### src/rtl/i2c_target_regs.sv
// I2C target with a small register file: 7-bit address match, pointer byte,
// auto-incrementing writes and reads. Open-drain SDA, SCL is input only.
module i2c_target_regs #(
    parameter logic [6:0] TARGET_ADDR = 7'h50,
    parameter int         DEPTH       = 16,
    parameter int         SYNC_STAGES = 2,
    localparam int        PW          = $clog2(DEPTH)
) (
    input  logic          clk,
    input  logic          rst,
    input  logic          scl_i,
    input  logic          sda_i,
    output logic          sda_oe,
    output logic          busy,
    output logic          wr_valid,
    output logic [PW-1:0] wr_addr,
    output logic [7:0]    wr_data,
    input  logic [PW-1:0] host_addr,
    output logic [7:0]    host_rdata
);

    localparam logic [3:0] IDLE     = 4'd0;
    localparam logic [3:0] ADDR     = 4'd1;
    localparam logic [3:0] ADDR_ACK = 4'd2;
    localparam logic [3:0] PTR      = 4'd3;
    localparam logic [3:0] PTR_ACK  = 4'd4;
    localparam logic [3:0] WRITE    = 4'd5;
    localparam logic [3:0] WR_ACK   = 4'd6;
    localparam logic [3:0] READ     = 4'd7;
    localparam logic [3:0] RD_ACK   = 4'd8;
    localparam logic [3:0] RD_NEXT  = 4'd9;

    logic [SYNC_STAGES-1:0] scl_sync_q, scl_sync_d, sda_sync_q, sda_sync_d;
    logic                   scl_hist_q, scl_hist_d, sda_hist_q, sda_hist_d;
    logic [3:0]             state_q, state_d;
    logic [3:0]             bit_cnt_q, bit_cnt_d;
    logic [7:0]             shift_q, shift_d;
    logic [PW-1:0]          ptr_q, ptr_d;
    logic                   rw_q, rw_d;
    logic                   sda_oe_q, sda_oe_d;
    logic                   busy_q, busy_d;
    logic                   wr_valid_q, wr_valid_d;
    logic [PW-1:0]          wr_addr_q, wr_addr_d;
    logic [7:0]             wr_data_q, wr_data_d;
    logic [7:0]             regs_q [DEPTH];
    logic [7:0]             regs_d [DEPTH];

    logic       scl_s, sda_s;
    logic       scl_rise, scl_fall, start_det, stop_det;
    logic [7:0] rx_byte;

    assign scl_s     = scl_sync_q[SYNC_STAGES-1];
    assign sda_s     = sda_sync_q[SYNC_STAGES-1];
    assign scl_rise  = scl_s & ~scl_hist_q;
    assign scl_fall  = ~scl_s & scl_hist_q;
    // SCL must be high on both sides of the SDA edge for a bus condition
    assign start_det = scl_s & scl_hist_q & sda_hist_q & ~sda_s;
    assign stop_det  = scl_s & scl_hist_q & ~sda_hist_q & sda_s;
    assign rx_byte   = {shift_q[6:0], sda_s};

    always_comb begin
        scl_sync_d = {scl_sync_q[SYNC_STAGES-2:0], scl_i};
        sda_sync_d = {sda_sync_q[SYNC_STAGES-2:0], sda_i};
        scl_hist_d = scl_s;
        sda_hist_d = sda_s;
        state_d    = state_q;
        bit_cnt_d  = bit_cnt_q;
        shift_d    = shift_q;
        ptr_d      = ptr_q;
        rw_d       = rw_q;
        sda_oe_d   = sda_oe_q;
        busy_d     = busy_q;
        wr_valid_d = 1'b0;
        wr_addr_d  = wr_addr_q;
        wr_data_d  = wr_data_q;
        regs_d     = regs_q;

        case (state_q)
            IDLE: ;
            ADDR, PTR, WRITE: begin
                if (scl_rise && bit_cnt_q != 4'd8) begin
                    shift_d   = rx_byte;
                    bit_cnt_d = bit_cnt_q + 4'd1;
                    if (state_q == WRITE && bit_cnt_q == 4'd7) begin
                        regs_d[ptr_q] = rx_byte;
                        wr_valid_d    = 1'b1;
                        wr_addr_d     = ptr_q;
                        wr_data_d     = rx_byte;
                        ptr_d         = ptr_q + PW'(1);
                    end
                end else if (scl_fall && bit_cnt_q == 4'd8) begin
                    if (state_q == ADDR) begin
                        if (shift_q[7:1] == TARGET_ADDR) begin
                            sda_oe_d = 1'b1;
                            busy_d   = 1'b1;
                            rw_d     = shift_q[0];
                            state_d  = ADDR_ACK;
                        end else begin
                            sda_oe_d = 1'b0;
                            state_d  = IDLE;
                        end
                    end else if (state_q == PTR) begin
                        ptr_d    = shift_q[PW-1:0];
                        sda_oe_d = 1'b1;
                        state_d  = PTR_ACK;
                    end else begin
                        sda_oe_d = 1'b1;
                        state_d  = WR_ACK;
                    end
                end
            end
            ADDR_ACK, PTR_ACK, WR_ACK: begin
                if (scl_fall) begin
                    bit_cnt_d = 4'd0;
                    if (state_q == ADDR_ACK && rw_q) begin
                        shift_d  = regs_q[ptr_q];
                        sda_oe_d = ~regs_q[ptr_q][7];
                        state_d  = READ;
                    end else begin
                        sda_oe_d = 1'b0;
                        state_d  = (state_q == ADDR_ACK) ? PTR : WRITE;
                    end
                end
            end
            READ: begin
                // bit_cnt counts bits already handed over; shift_q[7] is on the bus
                if (scl_fall) begin
                    if (bit_cnt_q == 4'd7) begin
                        sda_oe_d = 1'b0;
                        state_d  = RD_ACK;
                    end else begin
                        bit_cnt_d = bit_cnt_q + 4'd1;
                        sda_oe_d  = ~shift_q[6];
                        shift_d   = {shift_q[6:0], 1'b0};
                    end
                end
            end
            RD_ACK: begin
                if (scl_rise) begin
                    if (!sda_s) begin
                        ptr_d   = ptr_q + PW'(1);
                        state_d = RD_NEXT;
                    end else begin
                        busy_d   = 1'b0;
                        sda_oe_d = 1'b0;
                        state_d  = IDLE;
                    end
                end
            end
            RD_NEXT: begin
                if (scl_fall) begin
                    shift_d   = regs_q[ptr_q];
                    sda_oe_d  = ~regs_q[ptr_q][7];
                    bit_cnt_d = 4'd0;
                    state_d   = READ;
                end
            end
            default: state_d = IDLE;
        endcase

        if (start_det) begin
            state_d   = ADDR;
            bit_cnt_d = 4'd0;
            sda_oe_d  = 1'b0;
            busy_d    = 1'b0;
        end else if (stop_det) begin
            state_d  = IDLE;
            sda_oe_d = 1'b0;
            busy_d   = 1'b0;
        end
    end

    always_ff @(posedge clk) begin
        if (rst) begin
            scl_sync_q <= '1;
            sda_sync_q <= '1;
            scl_hist_q <= 1'b1;
            sda_hist_q <= 1'b1;
            state_q    <= IDLE;
            bit_cnt_q  <= 4'd0;
            shift_q    <= 8'h00;
            ptr_q      <= '0;
            rw_q       <= 1'b0;
            sda_oe_q   <= 1'b0;
            busy_q     <= 1'b0;
            wr_valid_q <= 1'b0;
            wr_addr_q  <= '0;
            wr_data_q  <= 8'h00;
            for (int i = 0; i < DEPTH; i++) regs_q[i] <= 8'h00;
        end else begin
            scl_sync_q <= scl_sync_d;
            sda_sync_q <= sda_sync_d;
            scl_hist_q <= scl_hist_d;
            sda_hist_q <= sda_hist_d;
            state_q    <= state_d;
            bit_cnt_q  <= bit_cnt_d;
            shift_q    <= shift_d;
            ptr_q      <= ptr_d;
            rw_q       <= rw_d;
            sda_oe_q   <= sda_oe_d;
            busy_q     <= busy_d;
            wr_valid_q <= wr_valid_d;
            wr_addr_q  <= wr_addr_d;
            wr_data_q  <= wr_data_d;
            regs_q     <= regs_d;
        end
    end

    assign sda_oe     = sda_oe_q;
    assign busy       = busy_q;
    assign wr_valid   = wr_valid_q;
    assign wr_addr    = wr_addr_q;
    assign wr_data    = wr_data_q;
    assign host_rdata = regs_q[host_addr];

endmodule

### config.mk
export PLATFORM = ihp-sg13g2
export DESIGN_NAME = i2c_target_regs
export DESIGN_NICKNAME = d
export VERILOG_FILES = /design/src/rtl/i2c_target_regs.sv
export SDC_FILE = /design/constraint.sdc
export NUM_CORES = 1
export LEC_CHECK = 0
export BUFFER_PORTS_ARGS = -buffer_cell sg13g2_buf_4
export CAP_MARGIN = 20
export CORE_ASPECT_RATIO = 1.1
export CORE_MARGIN = 20
export CORE_UTILIZATION = 62
export DETAILED_ROUTE_END_ITERATION = 7
export GPL_TIMING_DRIVEN = 0
export PLACE_DENSITY = 0.8
export SETUP_SLACK_MARGIN = 0.02
export SKIP_LAST_GASP = 1
export SLEW_MARGIN = 20
export SYNTH_ARGS = -nofsm -noshare
export SYNTH_HDL_FRONTEND = slang
export SYNTH_SLANG_ARGS = --single-unit
### constraint.sdc
create_clock -name clk -period 2.3 [get_ports clk]
set_clock_uncertainty 0.15 [all_clocks]
set_input_delay 0.46 -clock clk [delete_from_list [all_inputs] [get_ports clk]]
set_output_delay 0.46 -clock clk [all_outputs]
set_load 0.005 [all_outputs]
==> results.md, run 1 <==
- Port Buffers: 25
- Max VDD drop: 0.00838 V
- Worst Hold Margin: roughly 0.11 ns
- RSZ-0062 raised after global routing: yes
- Routing usage on Metal4: 2.10%
- Metal3 routed WL: around 17,000 µm
- Drt wl/cell: 33.2 µm
- Diode count: 0
- Final setup TNS: 0 ns
- Starting density of the core: a little over three fifths
- Vias in the first global route: ~8,800
- Flops & latches, synth: 170
- Gpl congestion: 0.493
- Post-synthesis average cell area: roughly 18 µm²
- Register area share after synthesis: 45.4%
- H-Tree Depth: 5
- Post-Synthesis Cells: 1,042
- Via count: 9,420
- Metal4 WL: 4970 µm
- Pins over their fanout limit: 1
- Place WS: -0.714 ns
- Overall routing resource usage: 13.4%
- Design Area, Final: roughly 0.022 mm²
- Failing checks: max-fanout violations
- Crit-path most repeated cell: buf_4
- Slew margin rel.: 80.1%
- Area delta synth->final: 21.1%
- Metal3 GRT Util: a little under a fifth
- Critical-path maximum fanout: 8
- Die Area: approximately 0.045 mm²
- Detailed-route DRC error count: 0
- Initial antenna violation count: 0
- Final period util: slightly below 100%
- Post-synth cell types: 39
- Setup-failing EPs final: 0
- Slowest-stage cell, CP: mux4_1
- Final worst slack: approximately 0.022 ns
- Pin count of the biggest net entering global routing: 17
- Final nets: 1,371
- DR pass1 iterations: 5
- Power density cells: 329 mW/mm²
- Final Max Tran Viols: 0
- Antenna viol nets, final: 0
- Most frequent cells in the layout: nand2_1 (296), a21oi_1 (170), dfrbpq_1 (170), tiehi (170), buf_1 (132)
- CTS Buf Count: 49
- Leak: 562 nW
- Clock-pin slew on the worst setup and hold paths: around 0.03 ns
- Max-Cap Viols: 0
- Clock Latency Late Sink: 0.37 ns
- Die width: between 200 and 250 µm
- CP Class: in2out
- Data arrival time of the critical path: 1.67 ns
- Root buf cell: buf_8
- Metal2 wire length: 23,000 µm
- GRT overflow: 0
- Metal2 Usage GRT: 35.9%
- Worst setup EP type: output pin
- Vias per inst: 6.87
- First-pass GRT wire length: 67,900 µm
- Critical-path cell list: buf_1 > buf_4 > buf_4 > mux4_1 > mux4_1 > buf_4
- Longest Clk Path Bufs: 3
- Chip Height: 220 µm
- # rows: 47
- Sink Count: 170
- Worst hold-check path type: in2reg
- Worst-Margin Slew: 0.500 ns
- Cell Area, Synth: between 0.015 and 0.02 mm²
- Placed Area: roughly 0.02 mm²
- Fin crit period: ~2.3 ns
- Most common cell after layout, fill and taps aside: nand2_1
- YS warnings: 1
- Startpoint types: primary input
- DRT iter0 DRCs: 867
- CP peak stage delay: 0.29 ns
- Core box area: between 0.02 and 0.03 mm²
- Dpl hpwl: 34,900 µm
- Status: complete, but fails checks
- Tap cells: 0
- Final wirelength: roughly 46,000 µm
- Crit path required time: 1.69 ns
- I/O pins: 31
- Final Hold Viols: 0
- Layout cell share with drive strength beyond 1: 11.1%
- Grt peak-use layer: Metal2
- Fillcell total: 1,244
- Max Fclk: 439 MHz
- TritonCTS clock tree: done
stage by stage:
step,power (mW),utilization (%),cells
finish,7.31,76.4,1371
floorplan,4.20,-,1211
CTS,7.30,76.1,1369
global route,7.45,76.4,1371
global placement,4.23,68.6,1236
detailed placement,4.24,70.3,1306
per-layer routing:
metal   share of wire, %  vias up
Metal5              0.35        -
Metal4                11       14
Metal3                38      622
Metal2                50     4436
Metal1                 -     4348
power by group:
group	total (mW)	internal, mW	switching (mW)
clock network	3.09	2.08	1.01
registers	4.00	4.00	0.00143
logic	0.223	0.0991	0.124
worst max-delay path, delay by kind of cell:
| family | cells | cell delay, ns |
|---|---|---|
| buffers and inverters | 4 | 0.66 |
| muxes | 2 | 0.53 |
area by class of cell:
class                           instances  area, µm²  share of cell area, %
Timing Repair Buffer                  102       1070                   4.80
Clock inverter                         10       54.4                  0.245
Clock buffer                           49       1500                   6.77
Multi-Input combinational cell        743       8840                   39.8
Tie cell                              170       1230                   5.56
Buffer                                113       1100                   4.96
Inverter                               14       76.2                  0.343
Sequential cell                       170       8330                   37.5
synth_stat cells, drive strengths merged:
library cell	count	area, µm²
nand2	298	2170
a21oi	172	1570
dfrbpq	170	8330
buf	114	1100
mux4	78	2970
nor2	33	247
o21ai	25	227
nor3	22	243
inv	14	76.2
mux2	14	254
nand4	13	142
nand2b	12	120
a21o	10	127
nand3	10	90.7
and2	8	76.2
or2	8	72.6
a221oi	7	102
and3	6	76.2
and4	6	87.1
nor2b	6	58.1
a22oi	4	43.4
nor4	4	65.3
or4	3	43.5
nand3b	2	25.4
tiehi	1	7.26
xnor2	1	14.5
xor2	1	14.5
path summary, 6_finish.rpt:
path                                    start             to  slack (ns)  depth (start not counted)
worst max-delay path             host_addr[0]  host_rdata[5]        0.02                          6
worst min-delay path                    sda_i  sda_sync_q[0]        0.11                          2
worst max register to register       ptr_q[2]     regs_q[17]        0.11                          9
worst min register to register  sda_sync_q[0]  sda_sync_q[1]        0.13                          1
cells by family (layout without fill, tap and decap cells):
logic type	after synthesis	after routing	share of synthesized area, %
simple gates	431	431	19.1
compound gates	218	218	11.3
flops	170	170	45.4
buf+inv	128	288	6.39
mux	92	92	17.6
xor+xnor	2	2	0.158
other cells	1	170	0.0396
what timing repair did:
item,CTS,global route
gates cloned,0,0
pin swaps,4,2
resized for setup,18,9
setup endpoints to repair,137,61
hold buffers,0,0
setup buffers,5,2
state kept, by name (all words and copies together), names as in the netlist, 2 cells and up:
| name | count |
|---|---|
| scl_sync_q | 2 |
| state_q | 4 |
| wr_addr | 4 |
| bit_cnt_q | 4 |
| regs_q | 128 |
| shift_q | 8 |
| sda_sync_q | 2 |
| ptr_q | 4 |
| wr_data | 8 |
Note: power is estimated with default switching activity, not from simulation.
==> run 2: changes to the inputs <==
--- a/config.mk
+++ b/config.mk
@@ -7,7 +7,7 @@
 export LEC_CHECK = 0
 export BUFFER_PORTS_ARGS = -buffer_cell sg13g2_buf_4
 export CAP_MARGIN = 20
-export CORE_ASPECT_RATIO = 1.1
+export CORE_ASPECT_RATIO = 0.75
 export CORE_MARGIN = 20
 export CORE_UTILIZATION = 62
 export DETAILED_ROUTE_END_ITERATION = 7
==> run 2 against run 1 <==
Total power grew 0.46%. Sequential power about the same. Clock power about the same. Die area up 0.28%. The run still ends with max-fanout violations unresolved.
==> results.md, run 2 (same netlist as run 1, synthesis figures left out) <==
- Status: complete, but fails checks
- Failing checks: max-fanout violations
- Vias per inst: 6.58 (-4.3%)
- Final Hold Viols: 0 (unchanged)
- Worst hold-check path type: in2reg
- Most frequent cells in the layout: nand2_1 (296), a21oi_1 (170), dfrbpq_1 (170), tiehi (170), buf_1 (130)
- Final period util: 98.2% (-0.86 points)
- Most common cell after layout, fill and taps aside: nand2_1
- R2r setup slk: 0.05 ns (-0.06 ns)
- Tot Pwr: 7.35 mW (+0.46%)
- Data arrival time of the critical path: 1.65 ns (-0.02 ns)
- Fillcell total: 1,135 (-8.8%)
- Initial antenna violation count: 0 (unchanged)
- Die Area: 0.0451 mm² (+0.28%)
- Vias in the first global route: 8,989 (+1.9%)
- Dpl hpwl: 36,400 µm (+4.2%)
- Area delta synth->final: 21.1% (about the same)
- H-Tree Depth: 5 (unchanged)
- CP Class: in2out
- Pins over their fanout limit: 1 (unchanged)
- Max Fclk: 443 MHz (+0.88%)
- Final Max Tran Viols: 0 (unchanged)
- Final nets: 1,370 (-0.073%)
- DRT iter0 DRCs: 677 (-22%)
- Slowest-stage cell, CP: mux4_1
- Max VDD drop: 0.0119 V (+42%)
- Placed Area: 0.0204 mm² (unchanged)
- RSZ-0062 raised after global routing: yes
- Placed insts: 1,306 (unchanged)
- Worst Reg-to-Reg Cells: 12 (+3)
- Via count: 9,012 (-4.3%)
- Die width: 239 µm (+17%)
- I/O pins: 31 (unchanged)
- Pin count of the biggest net entering global routing: 17 (unchanged)
- Leak: 536 nW (-4.6%)
- Root buf cell: buf_8
- Design Area, Final: 0.0222 mm² (about the same)
- Core box area: 0.0285 mm² (-2.1%)
- Post-Layout Cell Count: 1,370 (-0.073%)
- Clock Latency Late Sink: 0.38 ns (about the same)
- Detailed-route DRC error count: 0 (unchanged)
- DR pass1 iterations: 4 (-1)
- Worst setup EP type: output pin
- CP peak stage delay: 0.25 ns (-0.04 ns)
- Tap cells: 0 (unchanged)
- TritonCTS clock tree: done
- Drt wl/cell: 33.9 µm (+1.9%)
- Gpl congestion: 0.508 (+3.0%)
- Sink Count: 170 (unchanged)
- Critical-path maximum fanout: 8 (unchanged)
- Crit path required time: 1.69 ns (about the same)
- Longest Clk Path Bufs: 3 (unchanged)
- Startpoint types: primary input
- Fin util: 78.0% (+1.7 points)
- Max-Cap Viols: 0 (unchanged)
- CTS Buf Count: 49 (unchanged)
- Most flop-heavy register: regs_q
- Starting density of the core: 64.4% (+1.3 points)
- Port Buffers: 25 (unchanged)
- Fin crit period: 2.26 ns (-0.0198 ns)
- Worst-Margin Slew: 0.517 ns (+0.0171 ns)
- Overall routing resource usage: 13.5% (+0.023 points)
- Max reg flops: 128 (unchanged)
- Clock-pin slew on the worst setup and hold paths: 0.03 ns (about the same)
- Antenna viol nets, final: 0 (unchanged)
- First-pass GRT wire length: 68,500 µm (+0.83%)
- Slew margin rel.: 79.4% (-0.68 points)
- GRT overflow: 0 (unchanged)
- # rows: 38 (-19%)
- Diode count: 0 (unchanged)
- Layout cell share with drive strength beyond 1: 11.2% (+0.15 points)
- Final setup TNS: 0 ns (unchanged)
- Final wirelength: 46,400 µm (+1.8%)
- Critical-path cell list: buf_1 > buf_1 > buf_2 > mux4_1 > mux4_1 > buf_4
- Setup-failing EPs final: 0 (unchanged)
- Power density cells: 331 mW/mm² (+0.38%)
- Chip Height: 189 µm (-14%)
- Hold depth: 2 (unchanged)
==> run 2: changes by cell type in the layout (fill, tap and decap cells not counted) <==
cell | before | now
buf_4 | 36 | 37
buf_1 | 132 | 130
buf_2 | 32 | 31
and4_1 | 5 | 4
and4_2 | 1 | 2
buf_8 | 46 | 47
==> run 2: routing by layer <==
metal / track usage [%] / routed length, µm / up-vias / share of wire, %
Metal5: 0.335 / 581 / - / 1.3
Metal4: 0.0969 / 2330 / 29 / 5.0
Metal3: 24.7 / 23200 / 441 / 50
Metal2: 29.0 / 20300 / 4210 / 44
Metal1: - / - / 4332 / -
==> run 2: final cells by class <==
type                       instances  area, µm²  area share [%]
buffer                           112       1100            4.96
clock buffer                      49       1500            6.77
clock inverter                    10       54.4           0.245
inverter                          14       76.2           0.343
multi-input combinational        743       8850            39.8
sequential                       170       8330            37.5
tie                              170       1230            5.55
timing repair buffer             102       1080            4.87
==> run 2: report_power, final <==
| group | total [mW] | switching, mW | internal [mW] |
|---|---|---|---|
| Combinational | 0.235 | 0.135 | 0.100 |
| Sequential | 4.00 | 0.00159 | 4.00 |
| Clock | 3.11 | 1.04 | 2.08 |
| Total | 7.35 | 1.17 | 6.17 |
==> run 2: repair_timing <==
item	CTS	global route
setup endpoints to repair	145	94
hold buffers	0	0
pin swaps	1	5
gates resized for setup	19	11
setup buffers	2	5
==> run 2: stage by stage <==
stage          hold slack [ns]  worst slack (ns)
6_report                 0.119            0.0418
5_1_grt                 0.0889           -0.0654
4_1_cts                  0.101            0.0238
3_5_place_dp             0.125            -0.617
3_3_place_gp             0.122            -0.140
2_1_floorplan            0.115             0.237
==> run 2: path summary, 6_finish.rpt <==
kind | startpoint | endpoint
setup / recovery | host_addr[2] | host_rdata[0]
hold / removal | scl_i | scl_sync_q[0]
hold reg to reg | scl_sync_q[0] | scl_sync_q[1]
setup reg to reg | ptr_q[1] | regs_q[67]
==> run 2: worst max-delay path: cells and delay by family <==
| kind | cells | cell delay (ns) |
|---|---|---|
| buf+inv | 4 | 0.75 |
| mux | 2 | 0.43 |
